<file path="config.mk">
export PLATFORM = ihp-sg13g2
export DESIGN_NAME = alu_result_fifo
export DESIGN_NICKNAME = d
export VERILOG_FILES = /design/src/rtl/alu_pkg.sv /design/src/rtl/alu_result_fifo_sat_counter.sv /design/src/rtl/alu_result_fifo.sv
export SDC_FILE = /design/constraint.sdc
export NUM_CORES = 1
export LEC_CHECK = 0
export ABC_AREA = 1
export ABC_CLOCK_PERIOD_IN_PS = 2200
export BUFFER_PORTS_ARGS = -buffer_cell sg13g2_buf_2
export CAP_MARGIN = 20
export CELL_PAD_IN_SITES_DETAIL_PLACEMENT = 1
export CELL_PAD_IN_SITES_GLOBAL_PLACEMENT = 1
export CORE_ASPECT_RATIO = 1.2
export CORE_UTILIZATION = 48
export DETAILED_ROUTE_END_ITERATION = 7
export PLACE_DENSITY_LB_ADDON = 0.1
export SLEW_MARGIN = 20
export SYNTH_ARGS = -nofsm -noshare
export SYNTH_HDL_FRONTEND = slang
export SYNTH_SLANG_ARGS = --single-unit
</file>
<file path="constraint.sdc">
create_clock -name i_clk -period 2.2 [get_ports i_clk]
set_input_delay 0 -clock i_clk [delete_from_list [all_inputs] [get_ports i_clk]]
set_output_delay 0 -clock i_clk [all_outputs]
set_load 0.03 [all_outputs]
</file>
<file path="src/rtl/alu_pkg.sv">
// Shared types and constants for the arithmetic unit's result path.
// The status vector layout must match the producer's {ERROR, NOT_EVEN_ZERO, ZEROS, OVERFLOW} ordering.
package alu_pkg;

  localparam int BITS = 32;

  typedef logic [3:0] status_t;

  localparam int ST_ERROR         = 3;
  localparam int ST_NOT_EVEN_ZERO = 2;
  localparam int ST_ZEROS         = 1;
  localparam int ST_OVERFLOW      = 0;

  typedef struct packed {
    status_t                status;
    logic signed [BITS-1:0] result;
  } fifo_entry_t;

  typedef enum logic [1:0] {
    OCC_EMPTY,
    OCC_ACTIVE,
    OCC_FULL
  } occ_state_t;

endpackage

</file>
<file path="src/rtl/alu_result_fifo_sat_counter.sv">
// Saturating up-counter with synchronous clear; clear wins over increment.
module sat_counter #(
  parameter int W = 16
) (
  input  logic         clk,
  input  logic         rst,
  input  logic         inc,
  input  logic         clr,
  output logic [W-1:0] cnt
);

  logic [W-1:0] cnt_q;

  always_ff @(posedge clk or posedge rst) begin
    if (rst) begin
      cnt_q <= '0;
    end else if (clr) begin
      cnt_q <= '0;
    end else if (inc && (cnt_q != {W{1'b1}})) begin
      cnt_q <= cnt_q + W'(1);
    end
  end

  assign cnt = cnt_q;

endmodule

</file>
<file path="src/rtl/alu_result_fifo.sv">
// First-word-fall-through result FIFO with valid/ready output and consumer statistics
// (saturating error count, OR-accumulated status, sticky overflow-drop flag).
module alu_result_fifo
  import alu_pkg::*;
#(
  parameter int BITS  = alu_pkg::BITS,
  parameter int DEPTH = 8,
  parameter int CNT_W = 16
) (
  input  logic                     i_clk,
  input  logic                     i_reset,
  input  logic                     i_valid,
  input  logic [BITS-1:0]          i_result,
  input  logic [3:0]               i_status,
  input  logic                     i_ready,
  input  logic                     i_clear,
  output logic                     o_valid,
  output logic [BITS-1:0]          o_data,
  output logic [3:0]               o_data_status,
  output logic [$clog2(DEPTH):0]   o_count,
  output logic                     o_full,
  output logic                     o_empty,
  output logic [CNT_W-1:0]         o_err_cnt,
  output logic [3:0]               o_sticky_status,
  output logic                     o_drop
);

  localparam int AW = $clog2(DEPTH);
  localparam int CW = AW + 1;

  logic [BITS+3:0] mem_q [DEPTH];
  logic [BITS+3:0] head;
  logic [AW-1:0]   wr_ptr_q, rd_ptr_q;
  logic [CW-1:0]   count_q, count_d;
  status_t         sticky_q, sticky_d;
  logic            drop_q, drop_d;
  occ_state_t      state_q, state_d;
  logic            push, pop, discard;

  assign o_valid = (state_q != OCC_EMPTY);
  assign o_full  = (state_q == OCC_FULL);
  assign o_empty = (state_q == OCC_EMPTY);

  assign pop     = o_valid && i_ready;
  assign push    = i_valid && (!o_full || pop);
  assign discard = i_valid && !push;

  // Storage is intentionally left out of reset so it can map onto RAM.
  always_ff @(posedge i_clk) begin
    if (push) begin
      mem_q[wr_ptr_q] <= {i_status, i_result};
    end
  end

  assign head          = mem_q[rd_ptr_q];
  assign o_data        = o_valid ? head[BITS-1:0] : '0;
  assign o_data_status = o_valid ? head[BITS+3:BITS] : '0;

  always_comb begin
    count_d = count_q;
    case ({push, pop})
      2'b10:   count_d = count_q + CW'(1);
      2'b01:   count_d = count_q - CW'(1);
      default: count_d = count_q;
    endcase
  end

  always_comb begin
    state_d = state_q;
    case (state_q)
      OCC_EMPTY:  if (push && !pop) state_d = OCC_ACTIVE;
      OCC_ACTIVE: begin
        if (count_d == CW'(DEPTH))  state_d = OCC_FULL;
        else if (count_d == '0)     state_d = OCC_EMPTY;
      end
      OCC_FULL:   if (pop && !push) state_d = OCC_ACTIVE;
      default:    state_d = OCC_EMPTY;
    endcase
  end

  // Clear overrides any same-cycle contribution from a push or a discard.
  always_comb begin
    sticky_d = sticky_q;
    drop_d   = drop_q;
    if (i_clear) begin
      sticky_d = '0;
      drop_d   = 1'b0;
    end else begin
      if (push)    sticky_d = sticky_q | i_status;
      if (discard) drop_d   = 1'b1;
    end
  end

  always_ff @(posedge i_clk or posedge i_reset) begin
    if (i_reset) begin
      wr_ptr_q <= '0;
      rd_ptr_q <= '0;
      count_q  <= '0;
      state_q  <= OCC_EMPTY;
      sticky_q <= '0;
      drop_q   <= 1'b0;
    end else begin
      if (push) wr_ptr_q <= wr_ptr_q + AW'(1);
      if (pop)  rd_ptr_q <= rd_ptr_q + AW'(1);
      count_q  <= count_d;
      state_q  <= state_d;
      sticky_q <= sticky_d;
      drop_q   <= drop_d;
    end
  end

  sat_counter #(.W(CNT_W)) u_err_cnt (
    .clk (i_clk),
    .rst (i_reset),
    .inc (push && i_status[ST_ERROR]),
    .clr (i_clear),
    .cnt (o_err_cnt)
  );

  assign o_count         = count_q;
  assign o_sticky_status = sticky_q;
  assign o_drop          = drop_q;

endmodule

</file>
==> impl_metrics.ini, run 1 <==
[yosys]
yosysSeqAreaShare_pct = 57.9
ys_types = 22
yosysMostFrequentCell = nand2_1
synth_top_area_share_pct = 57.9
syn-instance-count = 1669
synth_seq_cells = 321
yosys-top-cells-area = dfrbpq_1 58%, o21ai_1 9.7%, nand2_1 9.2%
synth_commonest_cells = 344 x nand2_1, 321 x dfrbpq_1, 291 x o21ai_1, 165 x nand3_1, 145 x nand2b_1
synthFlopType = dfrbpq_1
yosys_warnings = 1
syn_avg_cell_area_um2 = 16.3
syn-cell-area_um2 = 27200
yosysTopAreaCell = dfrbpq_1

[routing]
drc = 0
wl_per_cell_um = 27.1
first_iter_violations = 614
detailedRoute.firstPassIterationCount = 4
ant_nets = 0
via_count = 12800
finalWirelength_um = 60000
vias_per_cell = 5.77

[sta]
finalSetupTns_ns = 0
max_freq_ghz = 0.498
fin_crit_sh_pct = 91.3
drv_fanout = 0
max_slew.worst_pin.slew_ns = 0.398
holdWs_ns = 0.0185
slew_violations = 0
grt_setup_unrepaired = no
relSlewSlack_pct = 84.1
setup_viol = 0
fin_crit_ns = 2.01
hold_violations = 0
finClkSkew_ns = 0.00685

[power]
power.density_nw_per_um2 = 722
seq_power_share_pct = 49.9
clkPwrFrac_pct = 21.8
pwr-share-comb_pct = 28.3
ir_worst_vdd_mv = 17.4
p_switching_mw = 6.89
power.internal_mw = 17.4
leakagePower_nw = 1370
netSwitchingFraction_pct = 28.4

[cts]
cts.sinks = 321
clk_pin_slew_ns = 0.03
cts_root_buf = buf_8
clkLatencyLatePin_ns = 0.33
cts-buffers-inserted = 50
cts_buffer_depth = 3
cts_tree = built
cts_max_level = 3

[final_layout]
area_delta_synth_final_pct = 23.6
multi_input_area_um2 = 10200
fillers = 3665
diodes = 0
layout-drive-gt1-share_pct = 9.52
fin_nets = 2251
seqCellArea_um2 = 15700

[min_path]
holdCritPathClass = in -> reg

[floorplan]
tap_cells = 0
die_y_um = 296
start_util_pct = 48.8
num_rows = 68
die_w_um = 252
die_area_um2 = 74500
ioPinCount = 105
core_region_area_um2 = 55600

[placement]
place.gp.congestion = 0.503
dp_hpwl_um = 44000
io_buffers = 104

[grt]
gr-total-overflow = 0
grt_pass1_vias = 13600
antenna_found_initial = 0
grt_pass1_wl_um = 94100
grt_max_degree = 9
track_usage_pct = 10.5

[critical_path]
worstPathArrival_ns = 2.21
r2r-end = u_err_cnt.cnt[9]$_DFFE_PP0P_
path_class = reg -> reg
cp.required_ns = 2.41
crit_path_start_kind = flop
worstReg2RegStart = u_err_cnt.cnt[0]$_DFFE_PP0P_
reg2reg_depth = 13
critPathMaxFanout = 8
end_kind = flop
crit_end = u_err_cnt.cnt[9]$_DFFE_PP0P_
reg2reg_slack_ns = 0.19
crit_path_start = u_err_cnt.cnt[0]$_DFFE_PP0P_

[flow_run]
cap_violations = 0

[run_status]
status = completed
-- cell families after synthesis --
| group | share of synthesized area, % |
|---|---|
| DFF | 57.9 |
| buffers and inverters | 4.70 |
| AOI/OAI and AO/OA | 12.9 |
| and+or+nand+nor | 24.0 |
| other | 0.0267 |
| xor gates and xnor gates | 0.481 |
-- per-layer routing --
metal	GRT usage [%]	wire, µm
Metal2	27.5	34300
Metal3	15.6	24900
Metal4	0	754
Metal5	0	8
-- cells in the final DEF (no fill, tap or decap) --
cell type,instances
a21oi_1,34
a22oi_1,50
and3_1,36
buf_1,173
buf_16,49
buf_2,125
buf_4,2
buf_8,9
dfrbpq_1,321
dlygate4sd3_1,23
inv_1,70
nand2_1,344
nand2_2,23
nand2b_1,145
nand3_1,165
nand4_1,3
nor2_1,34
nor2b_1,4
nor3_1,14
nor3_2,3
nor4_1,2
o21ai_1,291
tiehi,288
xnor2_1,8
xor2_1,1
-- worst max-delay path, cell delays in order (launching register included) --
cell and delay (ns):
dfrbpq_1 0.25, nand2_2 0.09, nor3_2 0.14, nand4_1 0.20, nor3_2 0.18, nand4_1 0.14, buf_2 0.12, nor3_2 0.11
nand3_1 0.14, nand2_2 0.10, nand2_2 0.15, buf_2 0.18, nand2_1 0.06, nand2_1 0.05
-- flip-flops by register name (all words and copies together), names as in the netlist --
name,flops
u_err_cnt.cnt,16
o_sticky_status,4
mem_q,288
state_q,2
rd_ptr_q,3
wr_ptr_q,3
o_count,4
o_drop,1
-- repair_timing --
| item | 4_1_cts | 5_1_grt |
|---|---|---|
| setup endpoints to repair | 0 | 16 |
| setup buffers | 0 | 4 |
| hold buffers | 23 | 0 |
| hold endpoints to repair | 90 | 0 |
| resized for setup | 0 | 1 |
-- layout make-up --
cell class                      count  area share (%)
Clock buffer                       58            7.25
Clock inverter                      1          0.0162
Inverter                           69            1.12
Multi-Input combinational cell   1157            30.2
Sequential cell                   321            46.8
Tie cell                          288            6.22
Timing Repair Buffer              323            8.32
-- worst min-delay path by stage --
stage	startpoint	end	slack (ns)	cells after the start
6_report	i_result[1]	mem_q[0][1]$_DFFE_PP_	0.02	3
3_3_place_gp	i_clear	o_drop$_DFFE_PP0P_	0.19	2
3_5_place_dp	i_clear	o_drop$_DFFE_PP0P_	0.19	2
5_1_grt	i_result[1]	mem_q[0][1]$_DFFE_PP_	0.0006	3
4_1_cts	i_result[27]	mem_q[3][27]$_DFFE_PP_	0.001	3
2_1_floorplan	i_valid	o_drop$_DFFE_PP0P_	0.13	2
-- power by group through the flow --
stage	Combinational [mW]	Clock [mW]	Sequential (mW)
2_1_floorplan	4.56	0	11.9
3_3_place_gp	6.57	0	12.1
3_5_place_dp	6.80	0	12.1
4_1_cts	6.90	5.33	12.1
5_1_grt	7.67	5.54	12.3
6_report	6.86	5.29	12.1
-- through the flow --
stage	area [µm²]	total power [mW]	setup slack (ns)	cells	utilization [%]
4_1_cts	33500	24.3	0.108	2213	60.3
2_1_floorplan	29200	16.4	0.478	1956	-
6_report	33600	24.2	0.192	2217	60.3
3_5_place_dp	30700	18.9	0.116	2131	55.2
3_3_place_gp	30700	18.6	0.221	2131	55.2
5_1_grt	33600	25.5	0.0215	2217	60.3
(Power assumes the default switching activity.)
==> run 2, diff against run 1 <==
ABC_AREA = not set   (was 1)
CORE_UTILIZATION = 49   (was 48)
SKIP_CTS_REPAIR_TIMING = 1   (was not set)
SLEW_MARGIN = 30   (was 20)
==> run 2 against run 1 <==
- highest routed layer is now Metal4
- critical endpoint is now o_data[23]
- critical path type is now reg -> out
- global-route usage down 1.8 points
- utilization is 0.64 points lower
- sequential share of layout area grew 0.71 points
- flip-flop and latch count unchanged
- cell count fell by 30%
- largest power group unchanged
==> impl_metrics.ini, run 2 <==
[routing]
wl_per_cell_um = 31.1
drc = 0
via_count = 8982
ant_nets = 0
vias_per_cell = 5.82
finalWirelength_um = 48000
detailedRoute.firstPassIterationCount = 4
first_iter_violations = 340

[sta]
setup_viol = 0
relSlewSlack_pct = 82.6
hold_violations = 0
drv_fanout = 0
max_freq_ghz = 0.544
fin_crit_ns = 1.84
max_slew.worst_pin.slew_ns = 0.435
fin_crit_sh_pct = 83.6
slew_violations = 0
finalSetupTns_ns = 0
finClkSkew_ns = 0.00738
holdWs_ns = 0.0764
grt_setup_unrepaired = no

[final_layout]
fillers = 3095
fin_nets = 1576
diodes = 0
final_cell_mix = 321 x dfrbpq_1, 291 x mux2_1, 288 x tiehi
multi_input_area_um2 = 10400
layout-drive-gt1-share_pct = 12.0
largest-register = mem_q
largest_reg_flops = 288
area_delta_synth_final_pct = 20.8
layout_commonest_cell = dfrbpq_1
seqCellArea_um2 = 15700
fin_area_um2 = 33100

[min_path]
holdCritPathClass = in -> reg

[critical_path]
crit_slowest_cell = dfrbpq_1
crit_path_frequent_cell = buf_2
crit_path_max_incr_delay_ns = 0.36
cp.required_ns = 2.20
path_class = reg -> out
end_kind = output port
critPathMaxFanout = 8
crit_path_start_kind = flop
critical_path.cell_chain = buf_2, buf_1, mux4_1, nand2_1, a21oi_1, buf_2
worstPathArrival_ns = 1.84

[yosys]
yosys_warnings = 1
syn_avg_cell_area_um2 = 25.8
syn-cell-area_um2 = 27400
yosys-top-cells-area = dfrbpq_1 57%, mux2_1 19%, mux4_1 10%
yosysMostFrequentCell = dfrbpq_1
yosysSeqAreaShare_pct = 57.4
yosysTopAreaCell = dfrbpq_1
synth_commonest_cells = 321 x dfrbpq_1, 291 x mux2_1, 72 x mux4_1, 66 x buf_1, 53 x a21oi_1
synthFlopType = dfrbpq_1
syn-instance-count = 1061
synth_seq_cells = 321
synth_top_area_share_pct = 57.4
ys_types = 33

[grt]
grt_pass1_vias = 10200
grt_max_degree = 9
gr-total-overflow = 0
antenna_found_initial = 0
track_usage_pct = 8.65
grt_pass1_wl_um = 74900

[power]
clkPwrFrac_pct = 21.0
ir_worst_vdd_mv = 7.65
total_power_mw = 25.1
leakagePower_nw = 1520
p_switching_mw = 5.82
power.density_nw_per_um2 = 758
seq_power_share_pct = 50.5
netSwitchingFraction_pct = 23.2
pwr-share-comb_pct = 28.4
power.internal_mw = 19.3

[cts]
cts_buffer_depth = 3
cts_root_buf = buf_8
cts_max_level = 3
cts_tree = built
clkLatencyLatePin_ns = 0.32
clk_pin_slew_ns = 0.03
cts-buffers-inserted = 50
cts.sinks = 321

[floorplan]
ioPinCount = 105
die_y_um = 294
tap_cells = 0
core_region_area_um2 = 55400
die_w_um = 251
start_util_pct = 49.4
die_area_um2 = 73700
num_rows = 68

[placement]
placed_area_um2 = 30000
io_buffers = 104
dp_hpwl_um = 35200
place.gp.congestion = 0.507

[run_status]
status = completed

[flow_run]
cap_violations = 0
run 2: cell types whose count changed after synthesis, sizes merged, moves of 49 or more:
cell	before	now
nand2	367	46
mux2	0	291
o21ai	291	8
nand3	165	11
nand2b	145	38
mux4	0	72
inv	69	15
a22oi	50	1
run 2: layer usage:
| layer | vias up | wire length [µm] | track usage (%) |
|---|---|---|---|
| Metal2 | 4145 | 26700 | 21.2 |
| Metal5 | - | 0 | 0 |
| Metal3 | 26 | 21200 | 14.0 |
| Metal1 | 4811 | - | - |
| Metal4 | 0 | 118 | 0 |
run 2: cell families after synthesis:
group / Yosys count / synth area share [%]
multiplexers: 363 / 29.3
flip-flops: 321 / 57.4
AND/OR/NAND/NOR: 171 / 5.66
buffers and inverters: 127 / 4.71
AO/OA/AOI/OAI: 69 / 2.41
XOR/XNOR: 9 / 0.477
other: 1 / 0.0265
run 2: path summary, 6_finish.rpt:
path,startpoint,end,slack [ns],depth (start not counted)
max,rd_ptr_q[0]$_DFFE_PP0P_,o_data[23],0.36,6
min,i_valid,o_drop$_DFFE_PP0P_,0.08,4
max reg2reg,state_q[1]$_DFFE_PP0P_,mem_q[6][9]$_DFFE_PP_,0.50,6
min reg2reg,mem_q[6][35]$_DFFE_PP_,mem_q[6][35]$_DFFE_PP_,0.28,2
max in group asynchronous,i_reset,u_err_cnt.cnt[5]$_DFFE_PP0P_,1.27,5
min in group asynchronous,i_reset,u_err_cnt.cnt[3]$_DFFE_PP0P_,0.38,3
run 2: worst max-delay path: cells and delay by family (launching register included):
kind / cells / cell delay, ns
compound gates: 1 / 0.13
buf+inv: 3 / 0.70
flops: 1 / 0.36
mux: 1 / 0.25
simple gates: 1 / 0.08
run 2: area by class of cell:
class                   count  share of cell area (%)
flip-flops and latches    321                    47.5
clock buffers              58                    7.36
repair buffers            247                    7.17
multi-input cells         612                    31.3
clock inverters             1                  0.0165
tie cells                 288                    6.32
inverters                  15                   0.247
run 2: power by group through the flow:
stage,registers (mW),logic [mW],clock network [mW]
finish,12.7,7.13,5.27
global route,12.9,7.75,5.54
floorplan,12.3,5.73,0
CTS,12.7,7.20,5.32
global placement,12.7,7.04,0
detailed placement,12.8,7.14,0
run 2: stage by stage:
stage / std cells / setup WS (ns) / util [%]
2_1_floorplan: 1348 / 0.885 / -
3_3_place_gp: 1444 / 0.550 / 54.1
3_5_place_dp: 1444 / 0.506 / 54.1
4_1_cts: 1503 / 0.288 / 58.6
5_1_grt: 1542 / 0.164 / 59.7
6_report: 1542 / 0.361 / 59.7
==> run 3, diff against run 2 <==
ABC_CLOCK_PERIOD_IN_PS = 1650   (was 2200)
CORE_UTILIZATION = 47   (was 49)
clock period = 1.65 ns   (was 2.2 ns; I/O delays follow)
==> run 3 against run 2 <==
- final area is 1.3% higher
- wire length is 0.96% higher
- critical endpoint is now mem_q[2][15]$_DFFE_PP_
- sequential share of layout area is 0.60 points lower
- total power is 35% higher
- global-route usage is 0.32 points lower
- utilization is 1.3 points lower
- via count is 0.91% lower
==> impl_metrics.ini, run 3 (synthesis results as in run 2) <==
[critical_path]
critPathMaxFanout = 8
critical_path.cell_chain = nor2b_2, a21o_1, buf_1, nor4_1, buf_4, buf_2, mux2_1
worstPathArrival_ns = 1.71
crit_slowest_cell = dfrbpq_1
crit_path_max_incr_delay_ns = 0.22
crit_path_start_kind = flop
path_class = reg -> reg
end_kind = flop
crit_family = buffers and inverters
cp.buffers_inverters = 3
cp.required_ns = 1.85

[flow_run]
cap_violations = 0

[routing]
first_iter_violations = 352
vias_per_cell = 5.74
via_count = 8900
ant_nets = 0
drc = 0
detailedRoute.firstPassIterationCount = 4
finalWirelength_um = 48500
wl_per_cell_um = 31.3

[sta]
max_slew.worst_pin.slew_ns = 0.371
setup_slack_ns = 0.139
max_freq_ghz = 0.662
fin_crit_sh_pct = 91.6
finalSetupTns_ns = 0
finClkSkew_ns = 0.0121
holdWs_ns = 0.0676
fin_crit_ns = 1.51
hold_violations = 0
relSlewSlack_pct = 85.2
setup_viol = 0
slew_violations = 0
drv_fanout = 0

[power]
power.density_nw_per_um2 = 1010
total_power_mw = 33.7
ir_worst_vdd_mv = 11.0
leakagePower_nw = 1620

[final_layout]
largest_reg_flops = 288
finalNonFillerCells = 1550
fin_nets = 1584
layout_commonest_cell = dfrbpq_1
area_delta_synth_final_pct = 22.3
fillers = 3204
diodes = 0
final_cell_mix = 320 x dfrbpq_1, 291 x mux2_1, 288 x tiehi
layout-drive-gt1-share_pct = 15.0
multi_input_area_um2 = 10400
seqCellArea_um2 = 15700
largest-register = mem_q

[floorplan]
start_util_pct = 47.8
die_w_um = 255
die_y_um = 299
core_region_area_um2 = 57300
num_rows = 69
ioPinCount = 105
tap_cells = 0
die_area_um2 = 76500

[cts]
cts-buffers-inserted = 50
clk_pin_slew_ns = 0.03
cts_tree = built
cts_root_buf = buf_8
clkLatencyLatePin_ns = 0.33
cts_buffer_depth = 3
cts_max_level = 3
cts.sinks = 321

[grt]
grt_pass1_wl_um = 74300
grt_pass1_vias = 10100
track_usage_pct = 8.33
antenna_found_initial = 0
grt_max_degree = 9
gr-total-overflow = 0

[placement]
dp_hpwl_um = 35500
post-place-cells = 1452
io_buffers = 104
place.gp.congestion = 0.505
dp_slack_ns = 0.0950

[min_path]
holdCritPathClass = in -> reg

[run_status]
status = completed
==> run 3: cell count changes in the layout (fill, tap and decap cells not counted), moves of 9 or more <==
cell and change:
buf_1 -36, buf_2 +20, buf_8 +15, buf_4 +9
==> run 3: final cells by class <==
type / instances / share of cell area, %
multi-input combinational: 612 / 31.0
timing repair buffer: 255 / 8.29
tie: 288 / 6.24
clock buffer: 58 / 7.27
sequential: 321 / 46.9
clock inverter: 1 / 0.0162
inverter: 15 / 0.244
==> run 3: final timing paths <==
| check | to | slack, ns | cells past startpoint | start |
|---|---|---|---|---|
| setup / recovery | mem_q[2][15]$_DFFE_PP_ | 0.14 | 7 | state_q[1]$_DFFE_PP0P_ |
| hold / removal | o_drop$_DFFE_PP0P_ | 0.07 | 4 | i_valid |
| setup reg to reg | mem_q[2][15]$_DFFE_PP_ | 0.14 | 7 | state_q[1]$_DFFE_PP0P_ |
| hold reg to reg | mem_q[7][35]$_DFFE_PP_ | 0.29 | 2 | mem_q[7][35]$_DFFE_PP_ |
| max in group asynchronous | wr_ptr_q[2]$_DFFE_PP0P_ | 0.76 | 5 | i_reset |
| min in group asynchronous | u_err_cnt.cnt[15]$_DFFE_PP0P_ | 0.37 | 3 | i_reset |
==> run 3: per-stage QoR <==
step / util [%] / area, µm²
after detailed placement: 53.0 / 30400
final: 58.4 / 33500
after floorplan: - / 29500
after global routing: 58.4 / 33500
after CTS: 57.3 / 32800
after global placement: 53.0 / 30400
==> run 3: routing by layer <==
layer	wire length (µm)	vias to the layer above	GRT usage, %	part of all wire, %
Metal5	0	-	0	0
Metal4	111	0	0	0.23
Metal3	21400	22	13.4	44
Metal2	26900	4045	20.6	56
Metal1	-	4833	-	-
==> run 3: power breakdown <==
part / switching (mW) / total, mW / internal [mW]
sequential: 1.34 / 16.9 / 15.6
combinational: 4.09 / 9.79 / 5.70
clock: 2.37 / 7.06 / 4.69
==> run 3: worst register-to-register path: cells and delay by family (launching register included) <==
| family | cells | stage delay [ns] |
|---|---|---|
| compound gates | 1 | 0.15 |
| simple gates | 2 | 0.31 |
| buf+inv | 3 | 0.52 |
| flops | 1 | 0.22 |
| mux | 1 | 0.19 |
